$ cat src/rtl/grover_sequencer.sv
// Three-qubit Grover search sequencer over eight signed Q1.6 amplitudes.
// One search: LOAD the uniform state, then num_iter rounds of
// ORACLE (flip the marked amplitude) -> MEAN -> DIFFUSE (invert about mean).
//
// Handshake: start is a request sampled only while IDLE. The block accepts it
// on that clock edge and latches target_search and num_iter. busy is high from
// LOAD through the last DIFFUSE. done is high for the single DONE cycle, after
// which the block returns to IDLE and may take a new start.
module grover_sequencer #(
  parameter int INIT_AMP = 23,
  parameter int ITER_W   = 4
) (
  input  logic              clk,
  input  logic              rst_n,
  input  logic              start,
  input  logic [2:0]        target_search,
  input  logic [ITER_W-1:0] num_iter,
  output logic              busy,
  output logic              done,
  output logic signed [7:0] amp0,
  output logic signed [7:0] amp1,
  output logic signed [7:0] amp2,
  output logic signed [7:0] amp3,
  output logic signed [7:0] amp4,
  output logic signed [7:0] amp5,
  output logic signed [7:0] amp6,
  output logic signed [7:0] amp7
);

  localparam logic signed [7:0] INIT_VAL = 8'(INIT_AMP);

  typedef enum logic [2:0] {
    S_IDLE    = 3'd0,
    S_LOAD    = 3'd1,
    S_ORACLE  = 3'd2,
    S_MEAN    = 3'd3,
    S_DIFFUSE = 3'd4,
    S_DONE    = 3'd5
  } state_t;

  state_t state;
  state_t state_next;

  logic signed [7:0]  amp_q [8];
  logic signed [7:0]  mean;
  logic [ITER_W-1:0]  iter_cnt;
  logic [ITER_W-1:0]  iter_inc;
  logic [ITER_W-1:0]  num_iter_q;
  logic [2:0]         tgt_q;

  logic signed [10:0] sum;
  logic signed [7:0]  neg_amp;
  logic signed [9:0]  diff     [8];
  logic signed [7:0]  diff_sat [8];

  assign amp0 = amp_q[0];
  assign amp1 = amp_q[1];
  assign amp2 = amp_q[2];
  assign amp3 = amp_q[3];
  assign amp4 = amp_q[4];
  assign amp5 = amp_q[5];
  assign amp6 = amp_q[6];
  assign amp7 = amp_q[7];

  assign iter_inc = iter_cnt + 1'b1;

  // State register.
  always_ff @(posedge clk) begin
    if (!rst_n) begin
      state <= S_IDLE;
    end else begin
      state <= state_next;
    end
  end

  // Next-state decode and status outputs.
  always_comb begin
    state_next = state;
    busy       = 1'b0;
    done       = 1'b0;
    case (state)
      S_IDLE: begin
        if (start) state_next = S_LOAD;
      end
      S_LOAD: begin
        busy       = 1'b1;
        state_next = (num_iter_q == '0) ? S_DONE : S_ORACLE;
      end
      S_ORACLE: begin
        busy       = 1'b1;
        state_next = S_MEAN;
      end
      S_MEAN: begin
        busy       = 1'b1;
        state_next = S_DIFFUSE;
      end
      S_DIFFUSE: begin
        busy       = 1'b1;
        state_next = (iter_inc == num_iter_q) ? S_DONE : S_ORACLE;
      end
      S_DONE: begin
        done       = 1'b1;
        state_next = S_IDLE;
      end
      default: state_next = S_IDLE;
    endcase
  end

  // Arithmetic: 11-bit sum for the mean, saturating oracle negation, and
  // saturating 10-bit inversion about the mean.
  always_comb begin
    sum = '0;
    for (int k = 0; k < 8; k++) begin
      sum = sum + {{3{amp_q[k][7]}}, amp_q[k]};
    end
    neg_amp = (amp_q[tgt_q] == 8'sh80) ? 8'sd127 : -amp_q[tgt_q];
    for (int k = 0; k < 8; k++) begin
      diff[k] = {mean[7], mean, 1'b0} - {{2{amp_q[k][7]}}, amp_q[k]};
      if (diff[k] > 10'sd127) begin
        diff_sat[k] = 8'sd127;
      end else if (diff[k] < -10'sd128) begin
        diff_sat[k] = -8'sd128;
      end else begin
        diff_sat[k] = diff[k][7:0];
      end
    end
  end

  // Datapath registers, updated according to the current state.
  always_ff @(posedge clk) begin
    if (!rst_n) begin
      for (int k = 0; k < 8; k++) amp_q[k] <= '0;
      mean       <= '0;
      iter_cnt   <= '0;
      num_iter_q <= '0;
      tgt_q      <= '0;
    end else begin
      case (state)
        S_IDLE: begin
          if (start) begin
            tgt_q      <= target_search;
            num_iter_q <= num_iter;
          end
        end
        S_LOAD: begin
          for (int k = 0; k < 8; k++) amp_q[k] <= INIT_VAL;
          iter_cnt <= '0;
        end
        S_ORACLE: begin
          amp_q[tgt_q] <= neg_amp;
        end
        S_MEAN: begin
          mean <= sum[10:3];
        end
        S_DIFFUSE: begin
          for (int k = 0; k < 8; k++) amp_q[k] <= diff_sat[k];
          iter_cnt <= iter_inc;
        end
        default: ;
      endcase
    end
  end

endmodule
$ cat config.mk
export PLATFORM = ihp-sg13g2
export DESIGN_NAME = grover_sequencer
export DESIGN_NICKNAME = d
export VERILOG_FILES = /design/src/rtl/grover_sequencer.sv
export SDC_FILE = /design/constraint.sdc
export NUM_CORES = 1
export LEC_CHECK = 0
export ABC_AREA = 1
export BUFFER_PORTS_ARGS = -buffer_cell sg13g2_buf_2
export CORE_MARGIN = 20
export CORE_UTILIZATION = 35
export CTS_BUF_LIST = sg13g2_buf_8
export DETAILED_ROUTE_END_ITERATION = 10
export SYNTH_ARGS = -nofsm -noshare
export SYNTH_HDL_FRONTEND = slang
export SYNTH_SLANG_ARGS = --single-unit
$ cat constraint.sdc
create_clock -name clk -period 4.12 [get_ports clk]
set_input_delay 0.206 -clock clk [delete_from_list [all_inputs] [get_ports clk]]
set_output_delay 0.206 -clock clk [all_outputs]
set_load 0.05 [all_outputs]
Word level (Yosys, flattened, before mapping)
Memories as Yosys holds them, arrays and structs flattened. A register that Yosys moved wholly into a read port is not among the register bits.
Index checks and enable logic that the tools add are counted.
- register bits after elaboration: 22
- latch bits: 0
- memory bits (writable): 64
- ROM bits: 0
- bits of input ports: 10
- output and inout bits: 66
- logic and storage cells: 124
- memories kept: 1
- memory list (name ; depth ; bits a word ; rd ports ; clocked after memory_dff ; wr ports ; RTL line ; source):
    amp_q ; 8 ; 8 ; 9 ; 1 ; 8 ; 44 ; logic signed [7:0] amp_q [8];
- add/subtract/negate cells: 17
- multipliers: 0
- divide/modulo/power cells: 0
- $lt $le $gt $ge: 16
- equal/unequal tests: 8
- shift operators: 0
- multiplexer cells: 55
- bitwise operators: 16
- reduce and logical (&&, ||, !) cells: 6
- operator list (cell ; number):
    8-bit 2-to-1 mux ; 34
    10-bit by 8-bit greater-than comparator with 1-bit output, second input constant ; 8
    10-bit by 8-bit less-than comparator with 1-bit output, second input constant ; 8
    9-bit by 8-bit subtractor with 10-bit output ; 8
    11-bit adder ; 4
    3-bit 2-to-1 mux ; 6
    1-bit OR ; 16
    3-bit one-hot mux with 5 select lines ; 1
    1-bit 2-to-1 mux ; 13
    10-bit by 8-bit adder with 11-bit output ; 1
    9-bit by 8-bit adder with 10-bit output ; 1
    8-bit by 8-bit adder with 9-bit output ; 1
    8-bit == test, second input constant ; 1
    8-bit negator ; 1
    4-bit one-hot mux with 2 select lines ; 1
    8-bit OR reduction ; 1
    3-bit by 2-bit == test with 1-bit output, second input constant ; 2
    3-bit == test, second input constant ; 2
    4-bit by 1-bit adder with 4-bit output, second input constant ; 1
    4-bit == test ; 1
    4-bit zero test ; 1
    4-bit OR reduction ; 1
    3-bit by 1-bit == test with 1-bit output, second input constant ; 1
    3-bit zero test ; 1
    3 further kinds ; 3

Depth between registers and ports, before layout
Gate-level depths: netlist (run 1).
- depth in word-level cells: 7
- gate-level depth with buffers: 34
- mapped depth without buffers: 33

Least setup slack after synthesis (run 1)
No wires, ideal clock.
- path type: register to register
- from: memory amp_q[4][3]
- to: register mean[7]
- setup time: 0.118 ns
- arrival: 2.270 ns
- data required time: 4.002 ns
- slack: 1.733 ns
- cell stages (with the launch flop): 27
- path buffers: 1
- period minus slack after synthesis: 2.387 ns
- cells stage by stage: dfrbpq_1 > buf_16 > inv_4 > nand2_2 > nand3_1 > nand2_2 > xor2_1 > nand2b_1 > and2_1 > xor2_1 > xnor2_1 > xnor2_1 > xnor2_1 > xnor2_1 > nand2_2 > nand2_2 > nand2_2 > nand2_2 > nand2_2 > nand2_2 > nand2_2 > nand2_2 > nand2_2 > nand2_2 > nand2_2 > nor2b_2 > nor2b_2
- RTL lines (what ; RTL line ; source):
    from (decl) ; 44 ;
    to (signal assigned) ; 153 ; mean <= sum[10:3];
    to (decl) ; 45 ; logic signed [7:0] mean;

==> flow_summary.ini, run 1 <==
[timing]
finalMaxSlewViolations = 0
clock_skew_ps = 7.540
setup_violations = 0
whs_ps = 168.5
fmax_mhz = 351.3
tns_ps = 0
fin_crit_ps = 2846
hold_viol_final = 0
rsz0062_at_grt = false
layout_setup_ws_ps = 1274
fin_crit_sh_pct = 69.09
tightestPinTransition_ps = 619.0
drv_fanout = 1
relSlewSlack_pct = 75.31

[floorplanning]
row_count = 56
io_pins = 76
die_y_um = 256.4
dieArea_um2 = 65740
initial_core_util_pct = 35.85
core_area_um2 = 45720
n_tap_cell = 0
die_w_um = 256.4

[clock_network]
cts_tree = done
cts_resized = 0
cts_buffer_depth = 2
hold_buffers = 0
cts_made_buffers = 17
post-cts-setup-buffers = 0
clk_latency_ps = 240
root_buffer = buf_8
htreeDepth = 4
path_clk_slew_ps = 40
cts_sinks = 89

[hold_path]
hold_depth = 3
worstHoldEndpoint = iter_cnt[0]
min_from = rst_n
hp-class = in2reg

[synthesis]
ys_ff_latch = 89
synth.yosys.seq_area_share_pct = 26.60
yosys.cell_types.count = 33
synth_area_leaders = dfrbpq_1 (27%), nand2_1 (12%), xnor2_1 (10%)
synth_area_per_cell_um2 = 11.38
syn_area_um2 = 16390
synth_comb_area_leader = simple AND/OR/NAND/NOR gates
synth-warning-count = 1
synth_top_area_share_pct = 26.60
synthSimpleGateAreaFrac_pct = 32.74
synthMuxAreaShare_pct = 0
yosys.area.top_type = dfrbpq_1
synth_xor_area_share_pct = 12.04
netlist_instances = 1440
synth_compound_area_share_pct = 18.01

[critical_path]
crit_fanout = 7
critPathLaunchType = flop
crit_type = reg2reg
timing.rr.end = amp_q[1][4]
ff2ff_path_depth = 22
arrival_ps = 2960
worstSetupEndpointType = flop
crit-reg2reg-launch = mean[0]
reg2reg_slack_ps = 1270
cp.required_ps = 4240

[finish]
diodes = 0
fin_nets = 1610
layout_commonest_cell = nand2_1
drive_gt1_share_pct = 8.536
fillers = 3048
syn2layout_area_growth_pct = 8.578
layout_common_cells = nand2_1 (273), inv_1 (179), a21oi_1 (150), nor2_1 (119), xnor2_1 (114)

[drt]
drc_errors = 0
wire_per_inst_um = 25.75
via_per_inst = 5.961
wl_metal4_um = 2320
finalWirelength_um = 41330
wl_metal2_um = 20310
drtPass1Iterations = 5
wl_metal3_um = 18710
vias = 9568
drt-initial-drc-count = 472
postRouteAntennaNets = 0

[place]
place_hpwl_um = 34520
place_ws_ps = 1384
place.gp.congestion = 0.5025
io_buffers = 75

[grt]
grt_pass1_wl_um = 61670
grt_util_all_layers_pct = 8.249
overflow = 0
antenna_found_initial = 0
grt_max_degree = 17
grt_pass1_vias = 9082

[outcome]
run_status = finished with violations
failed_checks = fanout limit

[job]
max_cap_viol_count = 0
[critical path, stage by stage (launching register included)]
cell,delay (ps)
dfrbpq_1,200
buf_1,200
buf_1,220
xnor2_1,110
inv_1,50
nor2_1,40
a21oi_1,110
nor2_1,70
a21oi_1,120
a21oi_1,130
o21ai_1,160
a21oi_1,120
nand2_1,70
o21ai_1,90
o21ai_1,130
nand2_1,90
o21ai_1,90
a21o_1,140
nor2_1,90
nor2_1,200
inv_1,90
a221oi_1,100
o21ai_1,80
[registers in the layout, indices dropped and copies added, names as in the netlist, named ones only]
signal / flops
amp_q: 64
num_iter_q: 4
tgt_q: 3
iter_cnt: 4
state: 3
mean: 8
[Yosys cell counts]
cell and number:
nor2_2 1, a22oi_1 12, inv_2 12, buf_8 8
o21ai_1 108, nor4_1 2, dfrbpq_1 89, nand2b_1 54
buf_1 49, inv_4 2, a221oi_1 16, nand2_1 273
inv_1 172, nand3_1 83, buf_16 1, or2_1 9
nor2b_2 3, nand2b_2 1, nor2b_1 27, xnor2_1 114
nand4_1 13, a21oi_2 4, nor2_1 119, tiehi 1
a21o_1 15, nor3_1 22, nand3b_1 14, and2_1 12
buf_2 9, buf_4 1, a21oi_1 150, xor2_1 22
nand2_2 22
[metrics by stage]
step                      std cells  util [%]  instance area (µm²)
after detailed placement       1581     37.96                17360
after floorplan                1528         -                17030
final                          1605     38.92                17800
after CTS                      1605     38.92                17800
after global placement         1581     37.96                17360
after global routing           1605     38.92                17800
[how the worst max path moves through the flow]
| stage | from | end | cells past startpoint |
|---|---|---|---|
| after detailed placement | flop | amp_q[4][3] | 15 |
| after global routing | flop | amp_q[4][3] | 15 |
| final | mean[0] | amp_q[1][4] | 22 |
| after global placement | amp_q[4][5] | mean[7] | 22 |
| after CTS | mean[0] | amp_q[1][4] | 22 |
| after floorplan | amp_q[4][3] | mean[7] | 26 |
[per-layer routing]
metal	global-route usage [%]	share of wire, %
Metal2	19.84	49
Metal3	13.44	45
Metal4	0.4321	5.6
Metal5	0	0
[cell families (layout without fill, tap and decap cells)]
group | after synthesis | in the layout
other cells | 1 | 89
flops | 89 | 89
compound gates | 305 | 305
buf+inv | 254 | 331
simple gates | 655 | 655
xor+xnor | 136 | 136
[layout make-up]
cell class / instances / area (µm²) / share of cell area (%)
Clock buffer: 17 / 401.0 / 2.253
Clock inverter: 7 / 38.10 / 0.2141
Inverter: 186 / 1045 / 5.872
Multi-Input combinational cell: 1096 / 10290 / 57.83
Sequential cell: 89 / 4360 / 24.50
Tie cell: 89 / 645.9 / 3.629
Timing Repair Buffer: 121 / 1014 / 5.699
Power of run 1 is not shown: default switching activity piles up to over one toggle a cycle in this logic, so the estimate is an artifact.
==> inputs of run 2 (changes only) <==
--- a/config.mk
+++ b/config.mk
@@ -5,7 +5,7 @@
 export SDC_FILE = /design/constraint.sdc
 export NUM_CORES = 1
 export LEC_CHECK = 0
-export ABC_AREA = 1
+export ABC_AREA = 0
 export BUFFER_PORTS_ARGS = -buffer_cell sg13g2_buf_2
 export CORE_MARGIN = 20
 export CORE_UTILIZATION = 35
==> constraint.sdc (replaced) <==
create_clock -name clk -period 2.6 [get_ports clk]
set_input_delay 0.13 -clock clk [delete_from_list [all_inputs] [get_ports clk]]
set_output_delay 0.13 -clock clk [all_outputs]
set_load 0.05 [all_outputs]
==> run 2 against run 1 <==
The run still ends with fanout limit unresolved. Utilization increased by 2.3 points. Register-to-register slack got worse by 1200 ps. Final area increased by 17%. Highest routed layer is now Metal5. Fmax increased by 12%. Sequential cell count unchanged. Critical path depth decreased by 5. Via count increased by 17%. Synthesized area increased by 9.2%. Worst setup slack got worse by 1200 ps.
==> flow_summary.ini, run 2 <==
[synthesis]
synth_area_leaders = dfrbpq_1 (24%), xnor2_1 (12%), o21ai_1 (8.9%)
synth_area_per_cell_um2 = 12.50
synth_top_area_share_pct = 24.35
synth.yosys.seq_area_share_pct = 24.35
yosys.area.top_type = dfrbpq_1
ys_ff_latch = 89
syn_area_um2 = 17910
yosysMostFrequentCell = o21ai_1
synthFlopType = dfrbpq_1
netlist_instances = 1433
synth-warning-count = 1
yosys.cell_types.count = 33
ys_top_cells_by_count = o21ai_1 (176), a21oi_1 (158), nor2_1 (156)

[clock_network]
clk_latency_ps = 240
path_clk_slew_ps = 30
cts_made_buffers = 17
htreeDepth = 4
cts_buffer_depth = 2
hold_buffers = 0
cts_sinks = 89
cts_tree = done
root_buffer = buf_8

[floorplanning]
row_count = 59
dieArea_um2 = 70850
n_tap_cell = 0
initial_core_util_pct = 35.59
die_w_um = 266.2
die_y_um = 266.2
io_pins = 76
core_area_um2 = 50310

[hold_path]
min_from = rst_n
hp-class = in2reg
hold_depth = 3
worstHoldEndpoint = state[2]

[power]
ir_drop_v = 0.01015
post-layout-total-power_mw = 11.22
power_density_nw_per_um2 = 540.9
leakagePower_nw = 1922

[critical_path]
crit_family = compound AO/OA/AOI/OAI gates
cp_slowest_stage_delay_ps = 220
cp_num_buf_inv = 3
crit-reg2reg-launch = amp_q[7][2]
cpMaxStageDelayCell = xor2_1
arrival_ps = 2660
crit_fanout = 4
ff2ff_path_depth = 17
critPathLaunchType = flop
crit_type = reg2reg
cp.required_ps = 2710
worstSetupEndpointType = flop
reg2reg_slack_ps = 50
path_cells = xnor2_1, xor2_1, a21o_1, a22oi_1, xnor2_1, xnor2_1, buf_2, and3_1, nor4_2, buf_2, a221oi_1, buf_2, a21oi_1, o21ai_1, a21o_2, mux2_1, a21oi_2
timing.rr.end = mean[6]
crit_start = amp_q[7][2]

[drt]
drc_errors = 0
via_per_inst = 6.468
wl_metal4_um = 3531
finalWirelength_um = 51830
wire_per_inst_um = 29.91
drt-initial-drc-count = 955
postRouteAntennaNets = 0
drtPass1Iterations = 4
wl_metal3_um = 23670
vias = 11209
wl_metal2_um = 24400

[finish]
fin_nets = 1730
layout_commonest_cell = buf_1
fillers = 3278
diodes = 0
regMostFlops = amp_q
reg_top3 = amp_q: 64 flops, mean: 8 flops
fin_util_pct = 41.24
area.sequential_um2 = 4384
multi_input_area_um2 = 12330
layout_common_cells = buf_1 (186), o21ai_1 (176), nor2_1 (152), xnor2_1 (151), a21oi_1 (147)
syn2layout_area_growth_pct = 15.87
largest_reg_flops = 64
drive_gt1_share_pct = 10.85

[timing]
rsz0062_at_grt = true
setup_violations = 0
drv_fanout = 1
fin_crit_ps = 2546
relSlewSlack_pct = 76.91
finalMaxSlewViolations = 0
fmax_mhz = 392.8
fin_crit_sh_pct = 97.91
whs_ps = 129.6
hold_viol_final = 0
tightestPinTransition_ps = 578.8
clock_skew_ps = 10.52

[grt]
antenna_found_initial = 0
grt_pass1_vias = 10479
grt_pass1_wl_um = 75590
grt_max_degree = 17
grt_util_all_layers_pct = 9.515
overflow = 0

[place]
io_buffers = 75
place.gp.congestion = 0.5539
place_hpwl_um = 41590

[outcome]
failed_checks = fanout limit
run_status = finished with violations

[job]
max_cap_viol_count = 0
[run 2: changes by cell type after synthesis, moves of 17 or more]
| cell | before | now |
|---|---|---|
| o21ai_1 | 108 | 176 |
| nand2b_1 | 54 | 36 |
| and2_1 | 12 | 29 |
| nand3_1 | 83 | 39 |
| mux2_1 | 0 | 22 |
| a21o_1 | 15 | 42 |
| nor2_1 | 119 | 156 |
| buf_1 | 49 | 125 |
| inv_1 | 172 | 60 |
| a22oi_1 | 12 | 52 |
| xor2_1 | 22 | 39 |
| nand2_2 | 22 | 0 |
| xnor2_1 | 114 | 151 |
| nand2_1 | 273 | 91 |
[run 2: cells by family after synthesis]
family | count (synthesis) | share of synthesized area [%]
other | 1 | 0.04054
AOI/OAI and AO/OA | 454 | 25.16
muxes | 38 | 5.634
and+or+nand+nor | 471 | 22.07
DFF | 89 | 24.35
xor gates and xnor gates | 190 | 15.40
buffers and inverters | 190 | 7.337
[run 2: cell type report]
cell class,instances,share of cell area (%)
clock buffers,17,1.933
flip-flops and latches,89,21.13
multi-input cells,1153,59.44
clock inverters,15,0.3935
repair buffers,310,12.37
tie cells,89,3.113
inverters,60,1.627
[run 2: how the worst max path moves through the flow]
stage / to / depth (start not counted) / slack [ps]
final: mean[6] / 17 / 50
after global routing: mean[6] / 15 / -170
after CTS: mean[6] / 16 / 7
after detailed placement: mean[6] / 16 / -130
after global placement: mean[6] / 16 / -20
after floorplan: mean[6] / 17 / 0.4
[run 2: stage by stage]
step / std cells / TNS, ps / setup slack (ps) / instance area (µm²)
detailed placement: 1651 / -224.5 / -127.3 / 19670
global placement: 1651 / -15.32 / -15.32 / 19670
finish: 1733 / 0 / 54.21 / 20750
floorplan: 1521 / 0 / 0.3559 / 18560
CTS: 1686 / 0 / 6.521 / 20210
global route: 1733 / -873.8 / -166.5 / 20750
[run 2: worst register-to-register path: cells and delay by family, from the launching register on]
| kind | cells | stage delay, ps |
|---|---|---|
| mux | 1 | 180 |
| compound gates | 7 | 830 |
| flops | 1 | 200 |
| simple gates | 2 | 170 |
| xor+xnor | 4 | 680 |
| buf+inv | 3 | 360 |
[run 2: where the power goes]
group	internal, mW	switching, mW
Sequential	2.22	0.234
Clock	0.495	0.409
Combinational	3.23	4.64
Total	5.94	5.28
[run 2: metal layers]
layer   track usage [%]  vias to the layer above  part of all wire, %
Metal5          0.05416                        -                 0.45
Metal1                -                     5499                    -
Metal3            15.99                      514                   46
Metal2            22.42                     5177                   47
Metal4           0.2271                       19                  6.8
[run 2: timing repair]
action	CTS	global route
pin swaps	5	60
setup buffers	3	48
resized for setup	6	57
gates cloned	0	0
setup endpoints to repair	6	57
(Power assumes the default switching activity.)
==> inputs of run 3 (changes only) <==
--- a/config.mk
+++ b/config.mk
@@ -5,12 +5,13 @@
 export SDC_FILE = /design/constraint.sdc
 export NUM_CORES = 1
 export LEC_CHECK = 0
-export ABC_AREA = 0
+export ABC_AREA = 1
 export BUFFER_PORTS_ARGS = -buffer_cell sg13g2_buf_2
-export CORE_MARGIN = 20
+export CORE_MARGIN = 30
 export CORE_UTILIZATION = 35
 export CTS_BUF_LIST = sg13g2_buf_8
 export DETAILED_ROUTE_END_ITERATION = 10
 export SYNTH_ARGS = -nofsm -noshare
 export SYNTH_HDL_FRONTEND = slang
 export SYNTH_SLANG_ARGS = --single-unit
+export TNS_END_PERCENT = 5
==> run 3 against run 2 <==
Critical endpoint is now mean[7]. Final area down 11%. Worst hold slack worse by 33 ps. The run still ends with fanout limit unresolved. Critical path type unchanged. Register-to-register slack hardly changed. Via count shrank 12%. Largest cell class unchanged. Die area rose by 7.8%. Clock skew shrank 2.3 ps. Fmax rose by 0.24%. First-iteration DRC count down 32%. Sequential share of layout area is 2.7 points higher. Worst setup slack gained 6.1 ps.
==> flow_summary.ini, run 3 (synthesized netlist as in run 1, its figures left out) <==
[finish]
fin_cells = 1665
fillers = 3154
reg_top3 = amp_q: 64 flops, mean: 8 flops
layout_commonest_cell = nand2_1
syn2layout_area_growth_pct = 12.39
diodes = 0
drive_gt1_share_pct = 11.17
finalInstanceArea_um2 = 18420
layout_common_cells = nand2_1 (266), inv_1 (177), a21oi_1 (137), nor2_1 (116), xnor2_1 (114)
largest_reg_flops = 64
fin_nets = 1670
regMostFlops = amp_q

[clock_network]
root_buffer = buf_8
cts_sinks = 89
clk_latency_ps = 240
cts_buffer_depth = 2
cts_tree = done
htreeDepth = 4
path_clk_slew_ps = 40
cts_made_buffers = 17
hold_buffers = 0

[critical_path]
critPathLaunchType = flop
cpMaxStageDelayCell = xor2_1
path_cells = xnor2_1, xnor2_1, xor2_1, buf_1, nand2b_1, and2_1, xor2_1, xnor2_1, xnor2_1, xnor2_1, xnor2_1, nand2_2, nand2_2, nand2_2, nand2_2, nand2_2, nand2_2, nand2_2, nand2_2, nand2_2, nand2_2, nand2_2, nor2b_2, nor2b_2
arrival_ps = 2670
timing.critical_path.mode_cell = nand2_2
crit_fanout = 4
cp_num_buf_inv = 1
crit_type = reg2reg
crit_start = amp_q[4][4]
cp_slowest_stage_delay_ps = 220
worstSetupEndpointType = flop
cp.required_ps = 2730
crit_family = XOR/XNOR gates
crit-reg2reg-launch = amp_q[4][4]

[outcome]
run_status = finished with violations
failed_checks = fanout limit

[drt]
vias = 9845
postRouteAntennaNets = 0
finalWirelength_um = 43670
drc_errors = 0
via_per_inst = 5.913
wire_per_inst_um = 26.23
drtPass1Iterations = 7
drt-initial-drc-count = 649

[place]
dpl_cell_area_um2 = 17650
io_buffers = 75
place_hpwl_um = 36300
place_ws_ps = 43.10
place.gp.congestion = 0.5143
placed_cells = 1615

[floorplanning]
die_y_um = 276.4
core_area_um2 = 46540
dieArea_um2 = 76400
initial_core_util_pct = 35.22
die_w_um = 276.4
io_pins = 76
n_tap_cell = 0
row_count = 57

[timing]
hold_viol_final = 0
whs_ps = 96.43
finalMaxSlewViolations = 0
layout_setup_ws_ps = 60.32
fin_crit_ps = 2540
setup_violations = 0
drv_fanout = 1
fmax_mhz = 393.8
tightestPinTransition_ps = 582.7
rsz0062_at_grt = true
clock_skew_ps = 8.194
relSlewSlack_pct = 76.76
fin_crit_sh_pct = 97.68

[grt]
grt_pass1_vias = 9385
grt_max_degree = 17
overflow = 0
grt_pass1_wl_um = 64380
grt_util_all_layers_pct = 7.380
antenna_found_initial = 1

[job]
max_cap_viol_count = 0

[hold_path]
min_from = num_iter[2]
hp-class = in2reg
-- run 3: timing repair --
| item | in CTS | in global routing |
|---|---|---|
| gates resized for setup | 0 | 41 |
| setup endpoints to repair | 0 | 47 |
| hold endpoints to repair | 0 | 0 |
| setup buffers | 0 | 26 |
-- run 3: cell type report --
type	count	area (µm²)	area share, %
multi-input combinational	1096	10400	56.48
sequential	89	4385	23.81
timing repair buffer	181	1499	8.136
inverter	186	1049	5.693
tie	89	645.9	3.506
clock buffer	17	401.0	2.177
clock inverter	7	38.10	0.2068
-- run 3: layer usage --
metal | vias to the layer above | track usage [%] | routed length (µm)
Metal3 | 304 | 12.14 | 19600
Metal2 | 4484 | 17.51 | 21610
Metal1 | 5055 | - | -
Metal4 | 2 | 0.4550 | 2465
Metal5 | - | 0 | 2
-- run 3: metrics by stage --
stage,util [%],TNS (ps)
after floorplan,-,0
after global placement,37.93,0
after detailed placement,37.93,0
after CTS,38.87,0
after global routing,39.58,-224.0
final,39.58,0
-- run 3: path summary, 6_finish.rpt --
path,endpoint,slack (ps),cells after the start
setup / recovery,mean[7],60,24
hold / removal,num_iter_q[2],100,3
setup reg to reg,mean[7],60,24
hold reg to reg,num_iter_q[3],320,2
-- run 3: worst min-delay path, stage by stage --
cell     delay (ps)
buf_2            60
o21ai_1          80
a21oi_1          30
Power of run 3 is left out for the same reason.
